`src/rtl/fetch_unit_pkg.sv`:
```
// Shared definitions for the instruction-fetch slice: machine width, ROM
// geometry, reset PC and the fetch FSM state type.
package fetch_unit_pkg;

  localparam int          XLEN        = 32;
  localparam int          IMEM_ADDR_W = 12;
  localparam logic [31:0] RESET_PC    = 32'h0000_0000;

  typedef enum logic [1:0] {
    ST_BOOT = 2'd0,
    ST_RUN  = 2'd1,
    ST_STOP = 2'd2
  } fetch_state_t;

  // Clear the two byte-offset bits of a PC so it names a whole word.
  function automatic logic [XLEN-1:0] word_align(input logic [XLEN-1:0] pc);
    return {pc[XLEN-1:2], 2'b00};
  endfunction

endpackage

```
`src/rtl/fetch_skid_fifo.sv`:
```
// Two-entry FIFO holding fetched {pc, instruction} pairs until decode takes
// them. A synchronous clear drops every entry (used for redirects).
module fetch_skid_fifo
  import fetch_unit_pkg::*;
#(
  parameter int DATA_W = 32
) (
  input  logic              clk,
  input  logic              rst,
  input  logic              clear,
  input  logic              push,
  input  logic [XLEN-1:0]   push_pc,
  input  logic [DATA_W-1:0] push_data,
  input  logic              pop,
  output logic [XLEN-1:0]   head_pc,
  output logic [DATA_W-1:0] head_data,
  output logic [1:0]        count
);

  logic [XLEN-1:0]   pc_q   [2];
  logic [DATA_W-1:0] data_q [2];
  logic              rd_ptr;
  logic              wr_ptr;

  // Pointer/count bookkeeping and entry writes; clear wins over push/pop.
  always_ff @(posedge clk or posedge rst) begin
    if (rst) begin
      rd_ptr <= 1'b0;
      wr_ptr <= 1'b0;
      count  <= 2'd0;
      // NOTE: the storage is only two entries and decode sees the head even
      // when invalid, so it is reset to keep inst_pc/inst_data at zero.
      for (int i = 0; i < 2; i++) begin
        pc_q[i]   <= '0;
        data_q[i] <= '0;
      end
    end else if (clear) begin
      rd_ptr <= 1'b0;
      wr_ptr <= 1'b0;
      count  <= 2'd0;
    end else begin
      if (push) begin
        pc_q[wr_ptr]   <= push_pc;
        data_q[wr_ptr] <= push_data;
        wr_ptr         <= ~wr_ptr;
      end
      if (pop) begin
        rd_ptr <= ~rd_ptr;
      end
      count <= count + {1'b0, push} - {1'b0, pop};
    end
  end

  assign head_pc   = pc_q[rd_ptr];
  assign head_data = data_q[rd_ptr];

endmodule

```
`src/rtl/fetch_unit.sv`:
```
// Instruction-fetch requester: owns the PC, addresses the synchronous ROM,
// captures its data one cycle later into a 2-entry skid FIFO and presents the
// FIFO head to decode over valid/ready. Execute redirects flush everything.
module fetch_unit
  import fetch_unit_pkg::*;
#(
  parameter int          ADDR_W   = IMEM_ADDR_W,
  parameter int          DATA_W   = 32,
  parameter logic [31:0] RESET_PC = fetch_unit_pkg::RESET_PC
) (
  input  logic              clk,
  input  logic              rst,
  input  logic              fetch_en,
  output logic [ADDR_W-1:0] rom_addr,
  input  logic [DATA_W-1:0] rom_qout,
  input  logic              redirect_valid,
  input  logic [31:0]       redirect_pc,
  output logic              inst_valid,
  input  logic              inst_ready,
  output logic [31:0]       inst_pc,
  output logic [DATA_W-1:0] inst_data,
  output logic              fetch_misalign
);

  fetch_state_t state;
  logic [31:0]  issue_pc;
  logic [31:0]  inflight_pc;
  logic         inflight;
  logic [1:0]   fifo_count;
  logic [1:0]   occupancy;
  logic         pop;
  logic         push;
  logic         issue;

  assign rom_addr   = issue_pc[ADDR_W+1:2];
  assign inst_valid = (fifo_count != 2'd0);
  assign pop        = inst_valid & inst_ready;
  // A redirect squashes the returning read: its data is never written.
  assign push       = inflight & ~redirect_valid;

  // Slots the FIFO will hold after this edge before any new issue lands.
  // Counting the pop that happens on this same edge keeps one fetch per
  // cycle with a 2-entry buffer and still can never overflow it.
  assign occupancy  = fifo_count - {1'b0, pop} + {1'b0, inflight};
  assign issue      = (state == ST_RUN) & fetch_en & ~redirect_valid &
                      (occupancy < 2'd2);

  // Fetch FSM, PC/in-flight tracking and the misalignment pulse.
  always_ff @(posedge clk or posedge rst) begin
    if (rst) begin
      state          <= ST_BOOT;
      issue_pc       <= RESET_PC;
      inflight       <= 1'b0;
      inflight_pc    <= '0;
      fetch_misalign <= 1'b0;
    end else begin
      fetch_misalign <= redirect_valid & (redirect_pc[1:0] != 2'b00);
      unique case (state)
        ST_BOOT: state <= ST_RUN;
        ST_RUN:  if (!fetch_en) state <= ST_STOP;
        ST_STOP: if (fetch_en)  state <= ST_RUN;
        default: state <= ST_BOOT;
      endcase
      inflight <= issue;
      if (issue) begin
        inflight_pc <= issue_pc;
      end
      if (redirect_valid) begin
        issue_pc <= word_align(redirect_pc);
      end else if (issue) begin
        issue_pc <= issue_pc + 32'd4;
      end
    end
  end

  fetch_skid_fifo #(
    .DATA_W (DATA_W)
  ) u_fifo (
    .clk       (clk),
    .rst       (rst),
    .clear     (redirect_valid),
    .push      (push),
    .push_pc   (inflight_pc),
    .push_data (rom_qout),
    .pop       (pop),
    .head_pc   (inst_pc),
    .head_data (inst_data),
    .count     (fifo_count)
  );

endmodule

```
`config.mk`:
```
export PLATFORM = ihp-sg13g2
export DESIGN_NAME = fetch_unit
export DESIGN_NICKNAME = d
export VERILOG_FILES = /design/src/rtl/fetch_unit_pkg.sv /design/src/rtl/fetch_skid_fifo.sv /design/src/rtl/fetch_unit.sv
export SDC_FILE = /design/constraint.sdc
export NUM_CORES = 1
export LEC_CHECK = 0
export BUFFER_PORTS_ARGS = -buffer_cell sg13g2_buf_1
export CORE_ASPECT_RATIO = 2
export CORE_UTILIZATION = 57
export DETAILED_ROUTE_END_ITERATION = 16
export PLACE_DENSITY_LB_ADDON = 0.2
export SLEW_MARGIN = 40
export SYNTH_ARGS = -nofsm -noshare
export SYNTH_HDL_FRONTEND = slang
export SYNTH_SLANG_ARGS = --single-unit
export TNS_END_PERCENT = 5
```
`constraint.sdc`:
```
create_clock -name clk -period 4.7 [get_ports clk]
set_input_delay 0.47 -clock clk [delete_from_list [all_inputs] [get_ports clk]]
set_output_delay 0.47 -clock clk [all_outputs]
set_load 0.02 [all_outputs]
```
* Word level (Yosys, flattened, before mapping)
Cells that the tools add are included.
** Word-level totals
- Bits in latches :: 0
- Output and inout port bits :: 78
- Memories :: 0
- Bits of input ports :: 69
- Bits in writable memories :: 0
- Memory bits (read-only) :: 0
- Word-level logic and storage cells :: 65
- Register bits :: 200
** Cells by class
- Bitwise logic cells :: 11
- Mux-type cells :: 20
- Order comparisons :: 4
- Equality and inequality tests :: 4
- Add/sub/neg operators :: 5
- Multipliers :: 0
- Divide/modulo/power cells :: 0
- Shift-type cells :: 0
- Reductions and logical operators :: 9
** Operator list (count)
- 2-to-1 mux 32 bit :: 9
- bitwise mux 64 bit :: 2
- adder 32 x 3 -> 32 bit (second input constant) :: 1
- demux 32 bit (select 1 bit) :: 1
- nonzero test 2 bit :: 5
- AND 1 bit :: 6
- 2-to-1 mux 2 bit :: 3
- case mux 2 bit (3 select lines) :: 1
- adder 2 x 1 -> 2 bit :: 2
- greater-or-equal comparator 2 bit (second input constant) :: 2
- 2-to-1 mux 1 bit :: 4
- inequality test 2 bit (second input constant) :: 2
- inverter 1 -> 2 bit :: 2
- AND reduction 2 bit :: 2
- subtractor 2 x 1 -> 2 bit :: 2
- inverter 1 bit :: 3
- equality test 2 x 1 -> 1 bit (second input constant) :: 1
- equality test 2 bit (second input constant) :: 1
- zero test 2 bit :: 1
- < comparator 2 x 1 -> 1 bit (second input constant) :: 1
- < comparator 2 bit (second input constant) :: 1
- logical AND 1 bit :: 1

* Logic depth before layout (Yosys ltp)
Gate-level depths: netlist of the first run.
- Depth after elaboration :: 8
- Gate-level depth with buffers :: 9
- Gate-level depth less buffers :: 5

* Hierarchy
Synthesis of the first run repeated with hierarchy kept, for this count alone.
** Second synthesis, totals
- Cell total of the unflattened synthesis :: 688
- Area, all modules :: 16761.2 um2
** Modules (own cells, without submodules)
- fetch_skid_fifo :: area each 10862.8 um2, instances 1, cells each 364
- fetch_unit :: area each 5898.4 um2, instances 1, cells each 324

* Least setup slack after synthesis of the first run
OpenSTA, ideal clock, no wires.
- Path kind :: input port to flip-flop
- Start point :: input fetch_en
- End point :: register issue_pc[25]
- Path buffers :: 3
- Setup slack :: 3.282 ns
- Data arrival time :: 1.299 ns
- Cell stages on the path :: 8
- Cells stage by stage :: and4_1 > nand3b_1 > buf_2 > or3_1 > buf_4 > buf_16 > or4_1 > nand3_1
** On the way
- Word-level cells in the longest chain between the ends :: 4
** RTL lines
- start: declaration :: line fetch_unit.sv:13 : input logic fetch_en,
- AND 1 bit (3 in a row) :: line fetch_unit.sv:45 : assign issue = (state == ST_RUN) & fetch_en & ~redirect_valid &
- nonzero test 2 bit (no source line)
- end signal: assignment :: line fetch_unit.sv:69 : issue_pc <= word_align(redirect_pc);
- end signal: assignment :: line fetch_unit.sv:71 : issue_pc <= issue_pc + 32'd4;
- end: declaration :: line fetch_unit.sv:26 : logic [31:0] issue_pc;
No other way between the ends.
A chain may end at the register's enable or synchronous reset.

* Worst setup path in the final report of the first run
- Start point :: register u_fifo.rd_ptr
- End point :: output inst_pc[2]
** On the way
- Word-level cells in the longest chain between the ends :: 4
** RTL lines
- start: declaration :: line fetch_skid_fifo.sv:22 : logic rd_ptr;
- start signal: assignment :: line fetch_skid_fifo.sv:48 : rd_ptr <= ~rd_ptr;
- inverter 1 -> 2 bit (not written as such) :: line fetch_skid_fifo.sv:54 : assign head_pc = pc_q[rd_ptr];
- 2-to-1 mux 32 bit (not written as such) (3 in a row) :: line fetch_skid_fifo.sv:54
- end: declaration :: line fetch_unit.sv:20 : output logic [31:0] inst_pc,
No other way between the ends. The select of a mux whose other input is x is not followed.

==> results of run 1 <==
logic make-up (layout without fill, tap and decap cells):
family,after synthesis,after routing,synth area share
multiplexers,220,220,0.251
flip-flops,192,192,0.590
AND/OR/NAND/NOR,126,126,0.0747
buffers and inverters,74,284,0.0405
AO/OA/AOI/OAI,36,36,0.0217
XOR/XNOR,24,24,0.0219
other,1,2,0.000455
power groups by stage:
stage	clock network (mW)	logic [mW]	registers, mW
finish	1.50	1.01	3.27
global route	1.58	1.10	3.32
CTS	1.51	1.03	3.27
detailed placement	0	1.02	3.29
global placement	0	1.00	3.26
floorplan	0	0.769	3.21
cell usage in the layout, fill, tap and decap left out, types with 6 or more instances in the layout:
cell             instances
sg13g2_buf_1           223
sg13g2_mux2_1          219
sg13g2_dfrbpq_1        192
sg13g2_nand2_1          35
sg13g2_buf_8            33
sg13g2_o21ai_1          27
sg13g2_xnor2_1          22
sg13g2_nand3_1          16
sg13g2_buf_16           16
sg13g2_inv_1            12
sg13g2_nor2_1           12
sg13g2_nor4_1           11
sg13g2_nor2b_1           9
sg13g2_or4_1             9
sg13g2_nor3_1            8
sg13g2_nand4_1           6
through the flow:
| stage | setup WS [ns] | hold WS [ns] |
|---|---|---|
| 2_1_floorplan | 0.765 | 0.279 |
| 3_3_place_gp | 2.57 | 0.297 |
| 3_5_place_dp | 2.51 | 0.308 |
| 4_1_cts | 2.45 | 0.239 |
| 5_1_grt | 2.33 | 0.235 |
| 6_report | 2.49 | 0.262 |
metal layers:
layer / GRT usage / part of all wire / vias up
Metal5: 0 / 0.00075 / -
Metal4: 0.00176 / 0.020 / 2
Metal3: 0.136 / 0.43 / 107
Metal2: 0.242 / 0.55 / 2679
Metal1: - / - / 2954
layout make-up:
cell class	count	area (µm²)	share of cell area
Multi-Input combinational cell	406	5880	0.318
Clock buffer	49	1500	0.0814
Timing Repair Buffer	223	1620	0.0875
Tie cell	2	14.5	0.000785
Sequential cell	192	9410	0.509
Inverter	12	65.3	0.00353
state kept, by name (all words and copies together), names as in the netlist:
signal,count
fetch_misalign,1
inflight,1
inflight_pc,30
issue_pc,30
state,2
u_fifo.count,2
u_fifo.data_q,64
u_fifo.pc_q,60
u_fifo.rd_ptr,1
u_fifo.wr_ptr,1
worst min-delay path: cells and delay by family:
family | cells | cell delay [ns]
buf+inv | 1 | 0.05
simple gates | 1 | 0.04
compound gates | 1 | 0.04
final timing paths:
path | from | to | slack (ns) | depth (start not counted)
worst min register to register | state[1]$_DFFE_PP0P_ | state[0]$_DFFE_PP0P_ | 0.31 | 1
max in group asynchronous | rst | inflight_pc[14]$_DFFE_PP0P_ | 3.11 | 7
worst min-delay path | redirect_pc[21] | issue_pc[21]$_DFFE_PP0P_ | 0.26 | 3
worst max-delay path | u_fifo.rd_ptr$_DFFE_PP0P_ | inst_pc[2] | 2.49 | 5
worst max register to register | state[0]$_DFFE_PP0P_ | inflight_pc[25]$_DFFE_PP0P_ | 2.87 | 6
min in group asynchronous | rst | u_fifo.data_q[50]$_DFFE_PP0P_ | 0.42 | 2
==> impl_metrics.py, run 1 <==
metrics = {
    "cells_and_area": {
        "fill_count": 1212,
        "final_area_um2": 18500,
        "drive_gt1_frac": 0.0600,
        "post_layout_nonfiller_instances": 884,
        "utilization": 0.671,
        "design.final.nets": 955,
        "antenna_cells_inserted": 0,
        "relative_area_change_from_synthesis_to_final_layout_pct": 16.0,
    },
    "pwr": {
        "totalPowerFinal_mw": 5.77,
        "cellLeakagePower_nw": 706,
        "power_report.internal_total_mw": 4.58,
        "p_sw_frac": 0.205,
        "combinationalPowerShare": 0.174,
        "power.share.clock": 0.259,
        "powerDensity_nw_per_um2": 312,
        "netSwitchingPower_mw": 1.19,
        "sequential_power_share": 0.567,
        "vdd_drop_max_v": 0.00342,
    },
    "sta": {
        "drv_fanout": 1,
        "fin_setup_tns_ns": 0,
        "timing.fmax_mhz": 452,
        "finalSetupViolations": 0,
        "fin_skew_ns": 0.00693,
        "timing_worst_slew_pin_value_ns": 0.378,
        "final.period_utilization": 0.471,
        "rsz0062_at_grt": "no",
        "slew_violations": 0,
        "finalHoldViolations": 0,
        "finalCriticalPeriod_ns": 2.21,
        "slew_headroom": 0.849,
    },
    "global_route": {
        "first_global_vias": 6155,
        "largest_net_degree_at_the_start_of_global_routing": 17,
        "grt-ovfl-total": 0,
        "grt_antenna_before_repair": 0,
        "grt_pass1_wl_um": 43500,
        "grtUsageTotal": 0.0916,
    },
    "worst_setup_path": {
        "most_frequent_cell_on_the_critical_path": "sg13g2_buf_1",
        "path_max_fanout": 8,
        "critical_path.cell_chain": "buf_1 > buf_1 > buf_1 > mux2_1 > buf_1",
        "critical-path-max-stage-delay_ns": 0.32,
        "arrival_time_reported_for_the_critical_path_endpoint_ns": 1.74,
        "worst_endpoint_required_time_ns": 4.23,
        "critical_path.n_buffers_inverters": 4,
        "worst-setup-path-type": "reg -> out",
        "type_of_origin_of_the_critical_path": "flip-flop",
        "worstSetupEndpointType": "output pin",
        "path_delay_family": "buffers and inverters",
        "worst_path_max_delay_cell": "sg13g2_dfrbpq_1",
    },
    "route": {
        "drc_errors": 0,
        "drt_pre_antenna_iters": 4,
        "vias": 5742,
        "wire_per_inst_um": 31.5,
        "dr_wl_metal4_um": 560,
        "drt_iter0_markers": 300,
        "post_drt_via_cell_ratio": 6.50,
        "drt.antenna.violating_nets": 0,
        "detail_route.wirelength.metal2_um": 15200,
        "routed_wirelength_um": 27900,
        "metal3RoutedLength_um": 12100,
    },
    "logic_synthesis": {
        "synth-seq-area-share": 0.590,
        "post-synth-top-area-fraction": 0.590,
        "post_synthesis_cell_area_um2": 15900,
        "post_synth.cell_area_avg_um2": 23.7,
        "netlist_top_cells_area": "sg13g2_dfrbpq_1 59%, sg13g2_mux2_1 25%, sg13g2_buf_1 2.2%",
        "yosys.cell_types.count": 36,
        "syn-instance-count": 673,
        "synthFlopType": "sg13g2_dfrbpq_1",
        "most_numerous_cell_in_the_yosys_netlist": "sg13g2_mux2_1",
        "ys.warnings.count": 1,
        "flops_latches_synth": 192,
        "synth_largest_area_cell": "sg13g2_dfrbpq_1",
        "most_frequent_cells_after_synthesis": "219 x sg13g2_mux2_1, 192 x sg13g2_dfrbpq_1, 48 x sg13g2_buf_1",
    },
    "placed_design": {
        "postPlaceCellArea_um2": 17000,
        "port-buffer-count": 144,
        "numPlacedInstances": 835,
        "dp_hpwl_um": 21500,
        "globalplace.congestion": 0.524,
    },
    "floorplanning": {
        "nWellTaps": 0,
        "initial_utilization": 0.578,
        "total_i_o_pin_count": 147,
        "design.die.area_um2": 41600,
        "die_h_um": 271,
        "rows": 62,
        "die_w_um": 153,
        "core_um2": 27600,
    },
    "cts": {
        "cts_tree": "done",
        "cts-buffers-inserted": 49,
        "cts_setup_buffers": 0,
        "post_cts_resize_count": 0,
        "htree_num_levels": 5,
        "cts.hold.buffers_added": 0,
        "clock-root-buffer": "sg13g2_buf_8",
        "clock-sinks": 192,
        "clkSlewWorstSetupHoldPaths_ns": 0.03,
        "worst_skew_pair.late_latency_ns": 0.37,
        "clockBufferDepth": 3,
    },
    "status": {
        "run_status": "complete, but fails checks",
        "violations": "fanout limit",
    },
    "run": {
        "timing.max_cap.violations": 0,
    },
    "hold_path": {
        "worstHoldPathType": "in -> reg",
    },
}
Power figures use the tool's default switching activity.
==> run 2: changes to the inputs <==
--- a/config.mk
+++ b/config.mk
@@ -7,7 +7,7 @@
 export LEC_CHECK = 0
 export BUFFER_PORTS_ARGS = -buffer_cell sg13g2_buf_1
 export CORE_ASPECT_RATIO = 2
-export CORE_UTILIZATION = 57
+export CORE_UTILIZATION = 51
 export DETAILED_ROUTE_END_ITERATION = 16
 export PLACE_DENSITY_LB_ADDON = 0.2
 export SLEW_MARGIN = 40
==> constraint.sdc (replaced) <==
create_clock -name clk -period 1.93 [get_ports clk]
set_input_delay 0.193 -clock clk [delete_from_list [all_inputs] [get_ports clk]]
set_output_delay 0.193 -clock clk [all_outputs]
set_load 0.02 [all_outputs]
==> run 2 against run 1 <==
The run still ends with fanout limit unresolved. Global-route usage shrank 0.32 points. Total power is 150% higher. Non-clock buffer count rose by 35. Die area up 9.6%. Via count increased by 4.2%. Sequential cell count did not move. Sequential share of layout area shrank 1.6 points. Register-to-register slack lost 2.5 ns. Wire length is 6.6% higher. Clock-buffer cell count stayed put. Clock skew is 0.0015 ns higher. Critical path type unchanged. Largest cell class unchanged. Largest power group unchanged.
==> impl_metrics.py, run 2 (synthesis gave the netlist of run 1 again) <==
metrics = {
    "worst_setup_path": {
        "worst_endpoint_required_time_ns": 1.74,
        "critical-path-max-stage-delay_ns": 0.29,
        "most_frequent_cell_on_the_critical_path": "sg13g2_buf_1",
        "type_of_origin_of_the_critical_path": "flip-flop",
        "worst-setup-path-type": "reg -> out",
        "critical_path.cell_chain": "buf_2 > buf_1 > mux2_1 > buf_1",
        "critical_path.n_buffers_inverters": 3,
        "path_max_fanout": 8,
        "arrival_time_reported_for_the_critical_path_endpoint_ns": 1.46,
        "worstSetupEndpointType": "output pin",
        "worst_path_max_delay_cell": "sg13g2_dfrbpq_1",
        "path_delay_family": "buffers and inverters",
        "r2r_setup_slack_ns": 0.34,
    },
    "floorplanning": {
        "rows": 65,
        "die_h_um": 285,
        "core_um2": 30500,
        "design.die.area_um2": 45600,
        "die_w_um": 160,
        "initial_utilization": 0.522,
        "nWellTaps": 0,
        "total_i_o_pin_count": 147,
    },
    "cells_and_area": {
        "drive_gt1_frac": 0.0773,
        "largest_register_ffs": 64,
        "layout_common_cells": "219 x sg13g2_mux2_1, 215 x sg13g2_buf_1, 192 x sg13g2_dfrbpq_1, 38 x sg13g2_buf_8, 35 x sg13g2_nand2_1",
        "design.final.nets": 990,
        "utilization": 0.625,
        "biggestRegsByFlops": "u_fifo.data_q (64), u_fifo.pc_q (60)",
        "largest_register": "u_fifo.data_q",
        "layout.cells.most_common": "sg13g2_mux2_1",
        "antenna_cells_inserted": 0,
        "final_area_um2": 19100,
        "fill_count": 1421,
        "relative_area_change_from_synthesis_to_final_layout_pct": 19.9,
    },
    "placed_design": {
        "globalplace.congestion": 0.528,
        "dp_hpwl_um": 22900,
        "port-buffer-count": 144,
        "postPlaceCellArea_um2": 17200,
    },
    "pwr": {
        "cellLeakagePower_nw": 865,
        "powerDensity_nw_per_um2": 741,
        "vdd_drop_max_v": 0.0350,
    },
    "route": {
        "drt.antenna.violating_nets": 0,
        "drc_errors": 0,
        "drt_pre_antenna_iters": 4,
        "vias": 5985,
        "wire_per_inst_um": 32.3,
        "routed_wirelength_um": 29700,
        "drt_iter0_markers": 297,
        "post_drt_via_cell_ratio": 6.51,
    },
    "status": {
        "run_status": "complete, but fails checks",
        "violations": "fanout limit",
    },
    "cts": {
        "clock-sinks": 192,
        "cts_setup_buffers": 0,
        "htree_num_levels": 5,
        "cts-buffers-inserted": 49,
        "worst_skew_pair.late_latency_ns": 0.37,
        "cts_tree": "done",
        "clockBufferDepth": 3,
        "post_cts_resize_count": 0,
        "clkSlewWorstSetupHoldPaths_ns": 0.03,
        "clock-root-buffer": "sg13g2_buf_8",
    },
    "sta": {
        "fin_setup_tns_ns": 0,
        "slew_headroom": 0.836,
        "finalHoldViolations": 0,
        "slew_violations": 0,
        "finalSetupViolations": 0,
        "final.period_utilization": 0.855,
        "finalCriticalPeriod_ns": 1.65,
        "rsz0062_at_grt": "no",
        "timing.fmax_mhz": 606,
        "timing_worst_slew_pin_value_ns": 0.411,
        "fin_skew_ns": 0.00842,
        "drv_fanout": 1,
    },
    "global_route": {
        "grt-ovfl-total": 0,
        "grtUsageTotal": 0.0884,
        "first_global_vias": 6380,
        "largest_net_degree_at_the_start_of_global_routing": 17,
        "grt_antenna_before_repair": 0,
        "grt_pass1_wl_um": 46300,
    },
    "hold_path": {
        "worstHoldPathType": "in -> reg",
    },
    "run": {
        "timing.max_cap.violations": 0,
    },
}
-- run 2: cell types whose count changed in the layout (fill, tap and decap cells not counted), sizes merged --
cell	delta
dlygate4sd3	+26
buf	+9
-- run 2: worst paths after layout --
path	start	end	cells after the start
min	rom_qout[21]	u_fifo.data_q[53]$_DFFE_PP0P_	2
min reg2reg	u_fifo.pc_q[34]$_DFFE_PP0P_	u_fifo.pc_q[34]$_DFFE_PP0P_	1
max	u_fifo.rd_ptr$_DFFE_PP0P_	inst_data[1]	4
max in group asynchronous	rst	u_fifo.data_q[36]$_DFFE_PP0P_	5
min in group asynchronous	rst	u_fifo.pc_q[62]$_DFFE_PP0P_	3
max reg2reg	inflight$_DFF_PP0_	issue_pc[14]$_DFFE_PP0P_	7
-- run 2: power by group --
| group | internal (mW) | switching (mW) |
|---|---|---|
| registers | 7.37 | 0.575 |
| clock network | 2.46 | 1.20 |
| logic | 1.39 | 1.15 |
| total | 11.2 | 2.93 |
-- run 2: stage by stage --
stage                     setup slack (ns)  hold WS [ns]  power, mW  cells
after floorplan                      0.612         0.249       9.64    674
after global routing                 0.157      0.000134       14.7    919
after CTS                            0.233       0.00228       14.2    914
after global placement               0.433         0.297       10.4    844
final                                0.281        0.0264       14.2    919
after detailed placement             0.364         0.307       10.5    844
-- run 2: cell type report --
class | instances | area, µm² | share of cell area
Sequential cell | 192 | 9410 | 0.492
Multi-Input combinational cell | 406 | 5880 | 0.308
Timing Repair Buffer | 258 | 2230 | 0.117
Clock buffer | 49 | 1500 | 0.0787
Inverter | 12 | 70.8 | 0.00370
Tie cell | 2 | 14.5 | 0.000760
-- run 2: per-layer routing --
| layer | global-route usage | vias to the layer above | wire, µm |
|---|---|---|---|
| Metal4 | 0.000497 | 0 | 412 |
| Metal1 | - | 3023 | - |
| Metal3 | 0.128 | 87 | 12600 |
| Metal5 | 0 | - | 0 |
| Metal2 | 0.238 | 2875 | 16700 |
-- run 2: timing repair --
action,CTS,global route
setup endpoints to repair,0,0
hold endpoints to repair,21,5
hold buffers,21,5
==> run 3: changes to the inputs <==
--- a/config.mk
+++ b/config.mk
@@ -6,7 +6,8 @@
 export NUM_CORES = 1
 export LEC_CHECK = 0
 export BUFFER_PORTS_ARGS = -buffer_cell sg13g2_buf_1
-export CORE_ASPECT_RATIO = 2
+export CAP_MARGIN = 20
+export CORE_ASPECT_RATIO = 0.9
 export CORE_UTILIZATION = 51
 export DETAILED_ROUTE_END_ITERATION = 16
 export PLACE_DENSITY_LB_ADDON = 0.2
==> run 3 against run 2 <==
The run still ends with fanout limit unresolved. Register-to-register slack lost 0.06 ns. First-iteration DRC count grew 3.4%. Clock-buffer cell count is the same. Critical path type is now reg -> reg. Sequential cell count is the same. Wire length shrank 4.4%.
==> impl_metrics.py, run 3 (synthesis gave the netlist of run 1 again) <==
metrics = {
    "status": {
        "run_status": "complete, but fails checks",
        "violations": "fanout limit",
    },
    "route": {
        "post_drt_via_cell_ratio": 6.29,
        "wire_per_inst_um": 30.8,
        "drt_pre_antenna_iters": 4,
        "drt_iter0_markers": 307,
        "drt.antenna.violating_nets": 0,
        "routed_wirelength_um": 28400,
        "drc_errors": 0,
        "vias": 5789,
    },
    "cts": {
        "cts_setup_buffers": 0,
        "worst_skew_pair.late_latency_ns": 0.37,
        "cts_tree": "done",
        "cts.hold.buffers_added": 16,
        "post_cts_resize_count": 0,
        "clock-root-buffer": "sg13g2_buf_8",
        "clockBufferDepth": 3,
        "cts-buffers-inserted": 49,
        "htree_num_levels": 5,
        "clkSlewWorstSetupHoldPaths_ns": 0.03,
        "clock-sinks": 192,
    },
    "hold_path": {
        "hold-path-endpoint": "issue_pc[11]$_DFFE_PP0P_",
        "worstHoldStart": "redirect_pc[11]",
        "worstHoldPathType": "in -> reg",
        "hold-path-cell-count": 3,
    },
    "pwr": {
        "cellLeakagePower_nw": 846,
        "vdd_drop_max_v": 0.00644,
        "powerDensity_nw_per_um2": 741,
    },
    "floorplanning": {
        "die_h_um": 203,
        "design.die.area_um2": 44900,
        "initial_utilization": 0.528,
        "total_i_o_pin_count": 147,
        "core_um2": 30200,
        "rows": 43,
        "nWellTaps": 0,
        "die_w_um": 221,
    },
    "run": {
        "timing.max_cap.violations": 0,
    },
    "placed_design": {
        "dp_hpwl_um": 21700,
        "postPlaceCellArea_um2": 17100,
        "port-buffer-count": 144,
        "pre_cts_ws_ns": 0.350,
        "globalplace.congestion": 0.512,
    },
    "cells_and_area": {
        "drive_gt1_frac": 0.0673,
        "relative_area_change_from_synthesis_to_final_layout_pct": 19.2,
        "fill_count": 1395,
        "layout.cells.most_common": "sg13g2_buf_1",
        "seqCellArea_um2": 9410,
        "largest_register_ffs": 64,
        "biggestRegsByFlops": "u_fifo.data_q (64), u_fifo.pc_q (60)",
        "final_area_um2": 19000,
        "largest_register": "u_fifo.data_q",
        "multi_input_comb_area_um2": 5880,
        "antenna_cells_inserted": 0,
        "layout_common_cells": "228 x sg13g2_buf_1, 219 x sg13g2_mux2_1, 192 x sg13g2_dfrbpq_1, 35 x sg13g2_nand2_1, 33 x sg13g2_buf_8",
        "design.final.nets": 992,
    },
    "worst_setup_path": {
        "worst_r2r_path_depth": 6,
        "worst_endpoint_required_time_ns": 2.18,
        "type_of_origin_of_the_critical_path": "flip-flop",
        "worst-setup-path-type": "reg -> reg",
        "r2r_setup_slack_ns": 0.28,
        "arrival_time_reported_for_the_critical_path_endpoint_ns": 1.90,
        "worstSetupEndpointType": "flip-flop",
        "timing.rr.end": "issue_pc[27]$_DFFE_PP0P_",
        "reg2reg_from": "issue_pc[11]$_DFFE_PP0P_",
        "path_max_fanout": 8,
    },
    "sta": {
        "finalHoldViolations": 0,
        "timing.fmax_mhz": 605,
        "fin_setup_tns_ns": 0,
        "slack_of_the_critical_path_ns": 0.278,
        "rsz0062_at_grt": "no",
        "finalCriticalPeriod_ns": 1.65,
        "drv_fanout": 1,
        "slew_headroom": 0.866,
        "fin_skew_ns": 0.00426,
        "holdWs_ns": 0.0222,
        "timing_worst_slew_pin_value_ns": 0.336,
        "finalSetupViolations": 0,
        "final.period_utilization": 0.856,
        "slew_violations": 0,
    },
    "global_route": {
        "largest_net_degree_at_the_start_of_global_routing": 17,
        "grt-ovfl-total": 0,
        "grtUsageTotal": 0.0850,
        "grt_antenna_before_repair": 0,
        "first_global_vias": 6364,
        "grt_pass1_wl_um": 44900,
    },
}
## run 3: cell types whose count changed in the layout (fill, tap and decap cells not counted), sizes merged
cell | previous run | this run
buf | 281 | 285
dlygate4sd3 | 26 | 24
## run 3: through the flow
stage / total power [mW] / utilization / std cells
finish: 14.1 / 0.629 / 921
global route: 14.6 / 0.629 / 921
CTS: 14.2 / 0.625 / 913
detailed placement: 10.5 / 0.566 / 848
global placement: 10.4 / 0.566 / 848
floorplan: 9.64 / - / 674
## run 3: routing by layer
metal	vias up	wire, µm	global-route usage
Metal2	2683	15200	0.205
Metal3	82	12800	0.139
Metal5	-	0	0
Metal4	0	388	0.00144
Metal1	3024	-	-
## run 3: cell type report
type / instances / area share
clock buffers: 49 / 0.0792
repair buffers: 260 / 0.112
inverters: 12 / 0.00372
multi-input cells: 406 / 0.309
flip-flops and latches: 192 / 0.495
tie cells: 2 / 0.000764
## run 3: where the power goes
group | internal, mW | switching [mW]
Clock | 2.46 | 1.18
Combinational | 1.37 | 1.12
Sequential | 7.37 | 0.585
Total | 11.2 | 2.89
## run 3: how the worst max path moves through the flow
stage                              start                          end  slack, ns  depth (start not counted)
5_1_grt        u_fifo.rd_ptr$_DFFE_PP0P_                  inst_pc[28]       0.21                          4
6_report        issue_pc[11]$_DFFE_PP0P_     issue_pc[27]$_DFFE_PP0P_       0.28                          6
3_3_place_gp                  inst_ready  inflight_pc[14]$_DFFE_PP0P_       0.45                          7
2_1_floorplan    issue_pc[5]$_DFFE_PP0P_     issue_pc[25]$_DFFE_PP0P_       0.61                          9
4_1_cts        u_fifo.rd_ptr$_DFFE_PP0P_                  inst_pc[16]       0.27                          4
3_5_place_dp    issue_pc[11]$_DFFE_PP0P_     issue_pc[27]$_DFFE_PP0P_       0.35                          6
## run 3: critical path: stages (launching register included)
cell and delay, ns:
sg13g2_dfrbpq_1 0.26, sg13g2_nand4_1 0.24, sg13g2_or4_1 0.31, sg13g2_or3_1 0.24, sg13g2_buf_1 0.17, sg13g2_or4_1 0.24
sg13g2_nand3_1 0.06
